$ cat config.mk
export PLATFORM = ihp-sg13g2
export DESIGN_NAME = cds_sampler_flat
export DESIGN_NICKNAME = d
export VERILOG_FILES = /design/src/rtl/cds_sampler_if.sv /design/src/rtl/cds_sampler.sv /design/src/flat_wrapper.sv
export SDC_FILE = /design/constraint.sdc
export NUM_CORES = 1
export LEC_CHECK = 0
export ABC_CLOCK_PERIOD_IN_PS = 3600
export BUFFER_PORTS_ARGS = -buffer_cell sg13g2_buf_2
export CAP_MARGIN = 20
export CORE_MARGIN = 22
export CORE_UTILIZATION = 43
export CTS_CLUSTER_SIZE = 7
export DETAILED_ROUTE_END_ITERATION = 6
export GPL_TIMING_DRIVEN = 0
export PLACE_DENSITY = 0.64
export SETUP_SLACK_MARGIN = 0.1
export SKIP_LAST_GASP = 1
export SLEW_MARGIN = 20
export SYNTH_ARGS = -nofsm -noshare
export SYNTH_HDL_FRONTEND = slang
export SYNTH_SLANG_ARGS = --single-unit
$ cat constraint.sdc
create_clock -name clk -period 3.6 [get_ports clk]
set_clock_uncertainty 0.05 [all_clocks]
set_input_delay 0.54 -clock clk [delete_from_list [all_inputs] [get_ports clk]]
set_output_delay 0.54 -clock clk [all_outputs]
set_load 0.01 [all_outputs]
$ cat src/rtl/cds_sampler_if.sv
// rtl/cds_sampler_if.sv - result stream bundle between the CDS sampler and the readout path
//
// Signals:
//   result_diff   signed window-2 sum minus window-1 sum, DATA_W+CNT_W+1 bits
//   result_cnt1   samples accumulated in window 1
//   result_cnt2   samples accumulated in window 2
//   result_valid  result held and valid
//   result_ready  consumer accepts the result
// Modports:
//   master  sampler side (drives the result, reads ready)
//   slave   readout side (reads the result, drives ready)

interface cds_sampler_if #(
    parameter int DATA_W = 16,
    parameter int CNT_W  = 16
);
    logic [DATA_W+CNT_W:0] result_diff;
    logic [CNT_W-1:0]      result_cnt1;
    logic [CNT_W-1:0]      result_cnt2;
    logic                  result_valid;
    logic                  result_ready;

    modport master (
        output result_diff,
        output result_cnt1,
        output result_cnt2,
        output result_valid,
        input  result_ready
    );

    modport slave (
        input  result_diff,
        input  result_cnt1,
        input  result_cnt2,
        input  result_valid,
        output result_ready
    );
endinterface

$ cat src/rtl/cds_sampler.sv
// rtl/cds_sampler.sv - correlated double sampler: accumulates ADC samples per strobe window, emits sum2 - sum1
//
// Ports:
//   clk          ADC clock, all logic on the rising edge
//   reset        synchronous, active-high
//   cds_clk1     window-1 strobe (level)
//   cds_clk2     window-2 strobe (level)
//   cds_done     one-cycle pulse closing window 2
//   adc_data     ADC sample, unsigned DATA_W bits
//   adc_valid    adc_data valid this cycle
//   err_clear    one-cycle pulse clearing the sticky error flags
//   res          result stream (master side of cds_sampler_if)
//   err_seq      sticky: strobe/done protocol order violated
//   err_overrun  sticky: a result was dropped while the previous one was pending
//   err_sat      sticky: a window sample count saturated

module cds_sampler #(
    parameter int DATA_W = 16,
    parameter int CNT_W  = 16
) (
    input  logic              clk,
    input  logic              reset,
    input  logic              cds_clk1,
    input  logic              cds_clk2,
    input  logic              cds_done,
    input  logic [DATA_W-1:0] adc_data,
    input  logic              adc_valid,
    input  logic              err_clear,
    cds_sampler_if.master     res,
    output logic              err_seq,
    output logic              err_overrun,
    output logic              err_sat
);

    localparam int SUM_W = DATA_W + CNT_W;
    localparam int RES_W = SUM_W + 1;

    localparam logic [2:0] S_IDLE      = 3'd0;
    localparam logic [2:0] S_ACC1      = 3'd1;
    localparam logic [2:0] S_GAP       = 3'd2;
    localparam logic [2:0] S_ACC2      = 3'd3;
    localparam logic [2:0] S_WAIT_DONE = 3'd4;
    localparam logic [2:0] S_EMIT      = 3'd5;

    logic [2:0]       state;
    logic [2:0]       state_next;
    logic [SUM_W-1:0] sum1;
    logic [SUM_W-1:0] sum2;
    logic [CNT_W-1:0] cnt1;
    logic [CNT_W-1:0] cnt2;

    logic             seq_err;
    logic             take1;
    logic             take2;
    logic             full1;
    logic             full2;
    logic             sat_hit;
    logic             load;
    logic             overrun;
    logic [SUM_W-1:0] base_sum1;
    logic [CNT_W-1:0] base_cnt1;
    logic [SUM_W-1:0] sample_ext;
    logic [RES_W-1:0] diff;

    // Protocol-order checks. A strobe or done arriving in a state that does
    // not expect it aborts the cycle; the IDLE pass clears the partial sums.
    always_comb begin
        seq_err = 1'b0;
        case (state)
            S_IDLE:      seq_err = cds_clk2 | cds_done;
            S_ACC1:      seq_err = cds_clk2 | cds_done;
            S_GAP:       seq_err = cds_clk1 | cds_done;
            S_ACC2:      seq_err = cds_clk1;
            S_WAIT_DONE: seq_err = cds_clk1;
            S_EMIT:      seq_err = cds_done;
            default:     seq_err = 1'b0;
        endcase
    end

    always_comb begin
        state_next = state;
        case (state)
            S_IDLE:      if (cds_clk1) state_next = S_ACC1;
            S_ACC1:      if (!cds_clk1) state_next = S_GAP;
            S_GAP:       if (cds_clk2) state_next = S_ACC2;
            // done together with the falling window-2 strobe skips WAIT_DONE
            S_ACC2: begin
                if (cds_done) begin
                    state_next = S_EMIT;
                end else if (!cds_clk2) begin
                    state_next = S_WAIT_DONE;
                end
            end
            S_WAIT_DONE: if (cds_done) state_next = S_EMIT;
            S_EMIT:      state_next = S_IDLE;
            default:     state_next = S_IDLE;
        endcase
        if (seq_err) begin
            state_next = S_IDLE;
        end
    end

    // Window 1 starts accumulating in the IDLE cycle that first sees the
    // strobe, so its running totals must start from zero there rather than
    // from whatever the previous cycle left behind.
    always_comb begin
        base_sum1 = sum1;
        base_cnt1 = cnt1;
        if (state == S_IDLE) begin
            base_sum1 = '0;
            base_cnt1 = '0;
        end
    end

    assign sample_ext = {{CNT_W{1'b0}}, adc_data};

    // Window 2 likewise samples in the GAP cycle that first sees cds_clk2.
    assign take1 = !seq_err && cds_clk1 && adc_valid &&
                   ((state == S_IDLE) || (state == S_ACC1));
    assign take2 = !seq_err && cds_clk2 && adc_valid &&
                   ((state == S_GAP) || (state == S_ACC2));

    // A full count freezes both count and sum, so the sum can never exceed
    // (2^DATA_W - 1) * (2^CNT_W - 1) and the SUM_W accumulator cannot wrap.
    assign full1   = &base_cnt1;
    assign full2   = &cnt2;
    assign sat_hit = (take1 && full1) || (take2 && full2);

    // One extra bit of headroom makes the difference exact in two's complement.
    assign diff = {1'b0, sum2} - {1'b0, sum1};

    // A pending result may be replaced only when it is being consumed in the
    // same cycle; otherwise the new one is dropped and flagged.
    assign load    = (state == S_EMIT) && !seq_err &&
                     (!res.result_valid || res.result_ready);
    assign overrun = (state == S_EMIT) && !seq_err &&
                     res.result_valid && !res.result_ready;

    always_ff @(posedge clk) begin
        if (reset) begin
            state            <= S_IDLE;
            sum1             <= '0;
            sum2             <= '0;
            cnt1             <= '0;
            cnt2             <= '0;
            res.result_diff  <= '0;
            res.result_cnt1  <= '0;
            res.result_cnt2  <= '0;
            res.result_valid <= 1'b0;
            err_seq          <= 1'b0;
            err_overrun      <= 1'b0;
            err_sat          <= 1'b0;
        end else begin
            state <= state_next;

            if (state == S_IDLE) begin
                sum1 <= '0;
                cnt1 <= '0;
                sum2 <= '0;
                cnt2 <= '0;
            end
            if (take1 && !full1) begin
                sum1 <= base_sum1 + sample_ext;
                cnt1 <= base_cnt1 + CNT_W'(1);
            end
            if (take2 && !full2) begin
                sum2 <= sum2 + sample_ext;
                cnt2 <= cnt2 + CNT_W'(1);
            end

            if (load) begin
                res.result_diff  <= diff;
                res.result_cnt1  <= cnt1;
                res.result_cnt2  <= cnt2;
                res.result_valid <= 1'b1;
            end else if (res.result_ready) begin
                res.result_valid <= 1'b0;
            end

            // A new event in the clearing cycle keeps its flag set.
            err_seq     <= seq_err | (err_seq     & ~err_clear);
            err_overrun <= overrun | (err_overrun & ~err_clear);
            err_sat     <= sat_hit | (err_sat     & ~err_clear);
        end
    end

endmodule

$ cat src/flat_wrapper.sv
// flat-port wrapper written by rule: the top's interface ports become plain ports
module cds_sampler_flat 
#(
    parameter int DATA_W = 16,
    parameter int CNT_W  = 16
)
  (clk, reset, cds_clk1, cds_clk2, cds_done, adc_data, adc_valid, err_clear, err_seq, err_overrun, err_sat, res_result_diff, res_result_cnt1, res_result_cnt2, res_result_valid, res_result_ready);
  cds_sampler_if #(.DATA_W(DATA_W), .CNT_W(CNT_W)) res_i ();
  input  logic clk;
  input  logic reset;
  input  logic cds_clk1;
  input  logic cds_clk2;
  input  logic cds_done;
  input  logic [DATA_W-1:0] adc_data;
  input  logic adc_valid;
  input  logic err_clear;
  output logic err_seq;
  output logic err_overrun;
  output logic err_sat;
  output wire logic [$bits(res_i.result_diff)-1:0] res_result_diff;
  output wire logic [$bits(res_i.result_cnt1)-1:0] res_result_cnt1;
  output wire logic [$bits(res_i.result_cnt2)-1:0] res_result_cnt2;
  output wire logic [$bits(res_i.result_valid)-1:0] res_result_valid;
  input wire logic [$bits(res_i.result_ready)-1:0] res_result_ready;
  assign res_result_diff = res_i.result_diff;
  assign res_result_cnt1 = res_i.result_cnt1;
  assign res_result_cnt2 = res_i.result_cnt2;
  assign res_result_valid = res_i.result_valid;
  assign res_i.result_ready = res_result_ready;
  cds_sampler #(.DATA_W(DATA_W), .CNT_W(CNT_W)) u_core (.clk(clk), .reset(reset), .cds_clk1(cds_clk1), .cds_clk2(cds_clk2), .cds_done(cds_done), .adc_data(adc_data), .adc_valid(adc_valid), .err_clear(err_clear), .res(res_i), .err_seq(err_seq), .err_overrun(err_overrun), .err_sat(err_sat));
endmodule
==> results of run 1 <==
-- worst register-to-register path, delay by kind of cell, from the launching register on --
kind	cells	stage delay, ns
AND/OR/NAND/NOR	3	0.32
XOR/XNOR	1	0.11
flip-flops	1	0.17
buffers and inverters	11	2.42
-- power by group --
| part | switching, µW | internal (µW) |
|---|---|---|
| clock network | 671 | 1330 |
| registers | 1.06 | 2530 |
| logic | 152 | 69.8 |
| total | 824 | 3930 |
-- how the worst max path moves through the flow --
stage / end / slack (ns)
after floorplan: u_core.sum2[27]$_SDFFE_PP0P_ / 1.12
after global placement: u_core.sum1[4]$_SDFF_PP0_ / 0.56
after detailed placement: u_core.sum2[30]$_SDFFE_PP0P_ / 0.32
after CTS: u_core.sum1[4]$_SDFF_PP0_ / 0.38
after global routing: u_core.sum1[4]$_SDFF_PP0_ / 0.11
final: u_core.sum1[4]$_SDFF_PP0_ / 0.37
-- sequential cells by signal (all words and copies together) (netlist names) --
| register | cells |
|---|---|
| u_core.res.result_diff | 33 |
| u_core.sum1 | 32 |
| u_core.sum2 | 32 |
| u_core.cnt1 | 16 |
| u_core.cnt2 | 16 |
| u_core.res.result_cnt1 | 16 |
| u_core.res.result_cnt2 | 16 |
| u_core.state | 3 |
| u_core.err_overrun | 1 |
| u_core.err_sat | 1 |
| u_core.err_seq | 1 |
| u_core.res.result_valid | 1 |
-- per-stage QoR --
step                total power [µW]  hold slack (ns)  utilization
global placement                2760            0.231        0.479
floorplan                       2700            0.223            -
finish                          4750            0.241        0.524
CTS                             4760            0.245        0.524
global route                    4880            0.254        0.524
detailed placement              2770            0.237        0.491
-- cell type report --
class,instances,area (µm²),area share
Buffer,141,1280,0.0519
Tie cell,168,1220,0.0493
Sequential cell,168,8230,0.333
Multi-Input combinational cell,1134,10900,0.440
Timing Repair Buffer,160,1300,0.0527
Clock buffer,49,1500,0.0608
Clock inverter,8,43.5,0.00176
Inverter,46,250,0.0101
-- routing by layer --
layer | up-vias | GRT usage | wire length, µm
Metal1 | 5705 | - | -
Metal5 | - | 0 | 0
Metal2 | 4996 | 0.239 | 26700
Metal3 | 284 | 0.151 | 22200
Metal4 | 0 | 0.00289 | 2290
-- cell usage in the layout (no fill, tap or decap), drive strengths merged, types with 24 or more instances in the layout --
master,Yosys,layout
a21oi,153,153
a22oi,32,32
and2,26,26
and3,24,24
buf,141,350
dfrbpq,168,168
inv,46,54
nand2,211,211
nand2b,35,35
nand3,54,54
nor2,188,188
nor2b,34,34
nor3,37,37
o21ai,96,96
tiehi,1,168
xnor2,75,75
xor2,49,49
-- cell families after synthesis --
family,Yosys count
and+or+nand+nor,693
buffers and inverters,187
muxes,12
other,1
AOI/OAI and AO/OA,305
DFF,168
xor gates and xnor gates,124
==> metrics.txt, run 1 <==
# setup viols final=0; Slew headroom=0.835; Power Dens Cells=192 nW/µm²; internal reg-to-reg setup slack=0.37 ns; # diodes=0; tap cells=0; CP peak stage delay=0.37 ns; routability cong.=0.489; Worst Hold End=u_core.res.result_diff[25]$_SDFFE_PP0P_; cells after synthesis=1490; maximum vdd drop=0.00547 V; DR pass1 iterations=4; # Post-CTS Setup Buffers=0; Crit path depth=15; Slowest-stage cell, CP=buf_1; critical path startpoint=u_core.state[0]$_SDFFE_PP0P_; share of layout cells above drive strength 1=0.0987; later-pin clock latency in the skew report=0.38 ns; Mean Syn Cell Area=13.9 µm²; # DRC=0; cts repair resizes=0; total number of vias=10985; Yosys reg bits=168; TritonCTS buffer count=49; Hold Path Origin=u_core.res.result_diff[25]$_SDFFE_PP0P_; PortBufs=78; largest cells by area after synthesis=dfrbpq_1 40%, nand2_1 7.4%, a21oi_1 6.5%; Clk pin slew, worst setup/hold paths=0.03 ns; Worst setup EP type=register; num rows=57; Synth area leader=dfrbpq_1; min-delay worst type=register to register; Final nets=1892; ys flop type=dfrbpq_1; leakage power total=1.50 µW; Pins Over Slew Limit=0; gr usage total=0.0958; Fmax=310 MHz; number of max-cap violations=0; worst r2r dst=u_core.sum1[4]$_SDFF_PP0_; Fin. Hold Viols=0; drt initial violations=674; Critical Path Start Type=register; setup TNS=0 ns; Clock Path Buffers=3; area grow syn2layout=19.7%; Worst R2R Start=u_core.state[0]$_SDFFE_PP0P_; min Tclk post-route=3.23 ns; GRT overflow=0; Initial Utilization=0.438; hold path cells=2; Core Box Area=47200 µm²; post-synthesis mux area share=0.0105; library cells used by synthesis=38; clk root buf=buf_8; Die Wd=263 µm; arrival time worst endpoint=3.42 ns; WL final=51.2 mm; CTS Sinks=168; largest family of logic cells by synthesized area=simple AND/OR/NAND/NOR gates; num ports=93; sequential cell area fraction in the yosys report=0.398; H-tree Lvls=5; Die Y=263 µm; cell mode on critical path=buf_1; top-count cell post-synth=nand2_1; critical path peak fanout=8; post-synthesis compound-gate area fraction=0.143; Placed Cells=1817; top cell type's share of synthesized area=0.398; Routed Antenna Nets=0; run status=finished with violations; largest net degree at the start of global routing=17; critical path class=register to register; XOR/XNOR Fraction of Synth Area=0.0871; WL per Instance=27.3 µm; pins over their fanout limit=1; CTS tree=done; Worst-Margin Slew=0.413 ns; synth cell count leaders=211 x nand2_1, 186 x nor2_1, 168 x dfrbpq_1; vias per cell=5.86; worst path cell trace=buf_4 > buf_1 > or3_1 > buf_2 > buf_1 > buf_1 > buf_1 > buf_1 > buf_1 > buf_1 > buf_1 > buf_1 > nand2_1 > xnor2_1 > nor2_1; number of antenna violations at the first check in global routing=0; CP required=3.79 ns; fin cells=1874; synthesized area=20700 µm²; hpwl dp=40.2 mm; die area=69300 µm²; worst setup margin=0.373 ns; hold buffer count at CTS=0; FILL cells=2816; via count of the first global-routing pass=10636; part of the cycle the worst path needs=0.896; placed cell areas=23200 µm²; Yosys warning count=1; global-route wire length before repair=75.7 mm; r2r worst-path depth=15; RSZ-0062 raised after global routing=no; simple-gate portion of the synthesized area=0.286; buffers plus inverters on the worst setup path=11; failing checks=fanout limit; pre-CTS WS=0.323 ns; Design Area, Final=24700 µm²; delay-heaviest family, CP=buffers and inverters
(Power assumes the default switching activity.)
==> run 2: changes to the inputs <==
--- a/config.mk
+++ b/config.mk
@@ -5,7 +5,7 @@
 export SDC_FILE = /design/constraint.sdc
 export NUM_CORES = 1
 export LEC_CHECK = 0
-export ABC_CLOCK_PERIOD_IN_PS = 3600
+export ABC_CLOCK_PERIOD_IN_PS = 3100
 export BUFFER_PORTS_ARGS = -buffer_cell sg13g2_buf_2
 export CAP_MARGIN = 20
 export CORE_MARGIN = 22
@@ -13,7 +13,7 @@
 export CTS_CLUSTER_SIZE = 7
 export DETAILED_ROUTE_END_ITERATION = 6
 export GPL_TIMING_DRIVEN = 0
-export PLACE_DENSITY = 0.64
+export PLACE_DENSITY_LB_ADDON = 0.05
 export SETUP_SLACK_MARGIN = 0.1
 export SKIP_LAST_GASP = 1
 export SLEW_MARGIN = 20
==> constraint.sdc (replaced) <==
create_clock -name clk -period 3.1 [get_ports clk]
set_clock_uncertainty 0.05 [all_clocks]
set_input_delay 0.465 -clock clk [delete_from_list [all_inputs] [get_ports clk]]
set_output_delay 0.465 -clock clk [all_outputs]
set_load 0.01 [all_outputs]
==> metrics.txt, run 2 (synthesis results as in run 1) <==
run status=finished with violations; failing checks=fanout limit; Routed Antenna Nets=0; wl on Metal2=28.1 mm; Clock Path Buffers=3; critical path startpoint=u_core.state[0]$_SDFFE_PP0P_; CTS tree=done; PortBufs=78; most common cell after layout, fill and taps aside=nand2_1; Initial Utilization=0.438; Power Dens Cells=223 nW/µm²; Pins Over Slew Limit=0; max reg flops=33; GRT overflow=0; Clk pin slew, worst setup/hold paths=0.03 ns; RSZ-0062 raised after global routing=yes; Placed Cells=1817; setup TNS=0 ns; largest net degree at the start of global routing=17; num ports=93; CTS Sinks=168; hold buffer count at CTS=0; most frequent cells in the layout=211 x nand2_1, 186 x nor2_1, 168 x dfrbpq_1, 168 x tiehi, 166 x buf_1; fin cells=1878; total number of vias=11009; critical path class=register to register; # diodes=0; pins over their fanout limit=1; # setup viols final=0; Core Box Area=47200 µm²; maximum vdd drop=0.00638 V; pre-CTS WS=-0.757 ns; critical path peak fanout=8; drt initial violations=695; part of the cycle the worst path needs=0.915; Worst R2R Start=u_core.state[0]$_SDFFE_PP0P_; later-pin clock latency in the skew report=0.38 ns; Fmax=353 MHz; Largest regs=u_core.res.result_diff x33, u_core.sum1 x32, u_core.sum2 x32; via count of the first global-routing pass=10965; Fin. Hold Viols=0; Die Y=263 µm; WL final=53.0 mm; Hold Path Origin=u_core.res.result_diff[25]$_SDFFE_PP0P_; num rows=57; Final Power=5530 µW; share of layout cells above drive strength 1=0.109; TritonCTS buffer count=49; arrival time worst endpoint=3.04 ns; global-route wire length before repair=78.6 mm; clk root buf=buf_8; gr usage total=0.100; Worst setup EP type=register; vias per cell=5.86; worst setup margin=0.265 ns; CP required=3.31 ns; Post-Route Utilization=0.527; number of max-cap violations=0; tap cells=0; H-tree Lvls=5; Slew headroom=0.853; Top reg by flops=u_core.res.result_diff; WL per Instance=28.2 µm; Final nets=1896; number of antenna violations at the first check in global routing=0; leakage power total=1.49 µW; DR pass1 iterations=4; min-delay worst type=register to register; Die Wd=263 µm; Critical Path Start Type=register; Metal3 Wirelength=23.5 mm; routability cong.=0.495; Routed Metal4 length=1.51 mm; area grow syn2layout=20.2%; hpwl dp=42.1 mm; min Tclk post-route=2.84 ns; Worst-Margin Slew=0.368 ns; die area=69300 µm²; # DRC=0
run 2: cell types whose count changed in the layout (fill, tap and decap cells not counted):
cell and change:
buf_4 +5, nor4_2 +1, nor4_1 -1, buf_8 +1
buf_2 +12, buf_1 -14
run 2: where the power goes:
group / total [µW] / switching [µW] / internal [µW]
clock network: 2320 / 782 / 1540
logic: 265 / 181 / 84.4
registers: 2940 / 1.18 / 2940
total: 5530 / 964 / 4560
run 2: per-layer routing:
metal | up-vias | share of wire | GRT usage
Metal5 | - | 0 | 0
Metal4 | 0 | 0.028 | 0.000815
Metal3 | 235 | 0.44 | 0.160
Metal2 | 5058 | 0.53 | 0.250
Metal1 | 5716 | - | -
run 2: timing repair:
action	4_1_cts	5_1_grt
gates cloned	0	0
pin swaps	0	3
endpoints found under the setup margin	47	51
setup buffers	0	4
gates resized for setup	11	14
run 2: through the flow:
stage	hold slack (ns)	area, µm²
after CTS	0.238	24800
after global routing	0.204	24800
after floorplan	0.223	21900
final	0.236	24800
after global placement	0.226	22600
after detailed placement	0.232	23200
run 2: final timing paths:
kind	to	slack (ns)	depth (start not counted)
max	u_core.sum1[31]$_SDFF_PP0_	0.26	18
min	u_core.res.result_diff[25]$_SDFFE_PP0P_	0.24	2
min reg2reg	u_core.res.result_diff[25]$_SDFFE_PP0P_	0.24	2
max reg2reg	u_core.sum1[31]$_SDFF_PP0_	0.26	18
run 2: layout make-up:
class	instances	area, µm²
plain buffers	141	1290
tie cells	168	1220
flip-flops and latches	168	8230
fillers	2834	22300
clock buffers	49	1500
repair buffers	164	1400
multi-input cells	1134	10900
clock inverters	8	43.5
inverters	46	250
run 2: critical path: stages, from the launching register on:
cell and delay [ns]:
dfrbpq_1 0.18, buf_4 0.09, buf_1 0.16, or3_1 0.14, buf_2 0.15, buf_2 0.18
buf_4 0.16, buf_1 0.15, buf_4 0.17, a22oi_1 0.13, o21ai_1 0.14, buf_2 0.13
o21ai_1 0.11, a21oi_2 0.20, and4_1 0.20, buf_2 0.11, nand3_1 0.13, nand3_1 0.08
o21ai_1 0.05
==> run 3: changes to the inputs <==
--- a/config.mk
+++ b/config.mk
@@ -8,7 +8,6 @@
 export ABC_CLOCK_PERIOD_IN_PS = 3100
 export BUFFER_PORTS_ARGS = -buffer_cell sg13g2_buf_2
 export CAP_MARGIN = 20
-export CORE_MARGIN = 22
 export CORE_UTILIZATION = 43
 export CTS_CLUSTER_SIZE = 7
 export DETAILED_ROUTE_END_ITERATION = 6
==> metrics.txt, run 3 (synthesis results as in run 1) <==
run status=finished with violations; failing checks=fanout limit; total number of vias=10972; FILL cells=2824; # DRC=0; Worst-Margin Slew=0.368 ns; share of power burned in registers=0.530; Top reg by flops=u_core.res.result_diff; via count of the first global-routing pass=10925; # diodes=0; Clk pin slew, worst setup/hold paths=0.03 ns; Fin. Hold Viols=0; Worst setup EP type=register; Final Power=5550 µW; Routed Metal4 length=1.50 mm; wl on Metal2=27.7 mm; internal power=4560 µW; Core Box Area=47200 µm²; Metal3 Wirelength=23.3 mm; drt initial violations=693; Net Sw Frac=0.178; Clock Path Buffers=3; pins over their fanout limit=1; number of antenna violations at the first check in global routing=0; Clk pwr share=0.422; Die Wd=254 µm; hold buffer count at CTS=0; Final nets=1897; Slew headroom=0.853; CTS Sinks=168; # setup viols final=0; GRT overflow=0; TritonCTS buffer count=49; placed cell areas=23200 µm²; DR pass1 iterations=4; Power Dens Cells=223 nW/µm²; Largest regs=u_core.res.result_diff x33, u_core.sum1 x32, u_core.sum2 x32; Design Area, Final=24800 µm²; Pins Over Slew Limit=0; number of max-cap violations=0; gr usage total=0.107; tap cells=0; Routed Antenna Nets=0; WL per Instance=28.0 µm; H-tree Lvls=5; Fin Hold WS=0.241 ns; Comb power frac=0.048; hpwl dp=41.1 mm; part of the cycle the worst path needs=0.918; worst setup margin=0.255 ns; CTS tree=done; PortBufs=78; most frequent cells in the layout=211 x nand2_1, 186 x nor2_1, 170 x buf_1; routability cong.=0.480; P_sw=985 µW; critical path peak fanout=8; num ports=93; critical path startpoint=u_core.cnt2[1]$_SDFFE_PP0P_; largest net degree at the start of global routing=17; arrival time worst endpoint=3.05 ns; vias per cell=5.84; Initial Utilization=0.438; WL final=52.5 mm; leakage power total=1.50 µW; internal reg-to-reg setup slack=0.26 ns; max reg flops=33; Fmax=352 MHz; num rows=57; Worst R2R Start=u_core.cnt2[1]$_SDFFE_PP0P_; min Tclk post-route=2.84 ns; clk root buf=buf_8; global-route wire length before repair=78.7 mm; area grow syn2layout=20.2%; die area=64600 µm²; Hold Path Origin=u_core.res.result_diff[23]$_SDFFE_PP0P_; CP required=3.30 ns; critical path class=register to register; share of layout cells above drive strength 1=0.108; Die Y=254 µm; Critical Path Start Type=register; most common cell after layout, fill and taps aside=nand2_1; pre-CTS WS=-0.812 ns; maximum vdd drop=0.00570 V; min-delay worst type=register to register; RSZ-0062 raised after global routing=yes; later-pin clock latency in the skew report=0.38 ns; setup TNS=0 ns
run 3: cell types whose count changed in the layout (fill, tap and decap cells not counted):
cell and delta:
nor3_2 +2, nor3_1 -2, buf_8 -1, buf_2 -2
buf_1 +4
run 3: timing repair:
item	4_1_cts	5_1_grt
endpoints found under the setup margin	55	51
setup buffers	0	5
resized for setup	12	10
pin swaps	0	2
run 3: routing by layer:
metal | vias to the layer above | part of all wire | track usage
Metal5 | - | 0 | 0
Metal2 | 5035 | 0.53 | 0.266
Metal4 | 0 | 0.029 | 0.00134
Metal3 | 215 | 0.44 | 0.171
Metal1 | 5722 | - | -
run 3: worst max-delay path, cell delays in order, from the launching register on:
cell	delay, ns
dfrbpq_1	0.24
and3_1	0.18
and2_1	0.14
and3_1	0.13
buf_2	0.10
and3_1	0.18
and4_1	0.18
buf_2	0.11
nand4_1	0.19
nor2_1	0.12
or2_1	0.09
buf_2	0.11
buf_2	0.11
buf_2	0.15
buf_2	0.13
buf_1	0.21
nor3_1	0.08
o21ai_1	0.11
nand3b_1	0.09
run 3: per-stage QoR:
step | util | cells
finish | 0.527 | 1879
global route | 0.527 | 1879
CTS | 0.525 | 1874
detailed placement | 0.491 | 1817
global placement | 0.479 | 1735
floorplan | - | 1657
run 3: path summary, 6_finish.rpt:
path | end | cells after the start
max reg2reg | u_core.sum2[11]$_SDFFE_PP0P_ | 18
min | u_core.res.result_diff[23]$_SDFFE_PP0P_ | 2
min reg2reg | u_core.res.result_diff[23]$_SDFFE_PP0P_ | 2
max | u_core.sum2[11]$_SDFFE_PP0P_ | 18
run 3: power by group through the flow:
stage | Combinational, µW | Sequential, µW | Clock [µW]
after floorplan | 171 | 2970 | 0
after global placement | 241 | 2970 | 0
after detailed placement | 260 | 2970 | 0
after CTS | 263 | 2940 | 2360
after global routing | 298 | 2940 | 2480
final | 267 | 2940 | 2340
run 3: cell type report:
cell class	instances	area [µm²]	share of cell area
Clock buffer	49	1500	0.0606
Sequential cell	168	8230	0.331
Timing Repair Buffer	165	1390	0.0558
Buffer	141	1290	0.0519
Tie cell	168	1220	0.0491
Clock inverter	8	43.5	0.00175
Inverter	46	250	0.0101
Multi-Input combinational cell	1134	10900	0.439
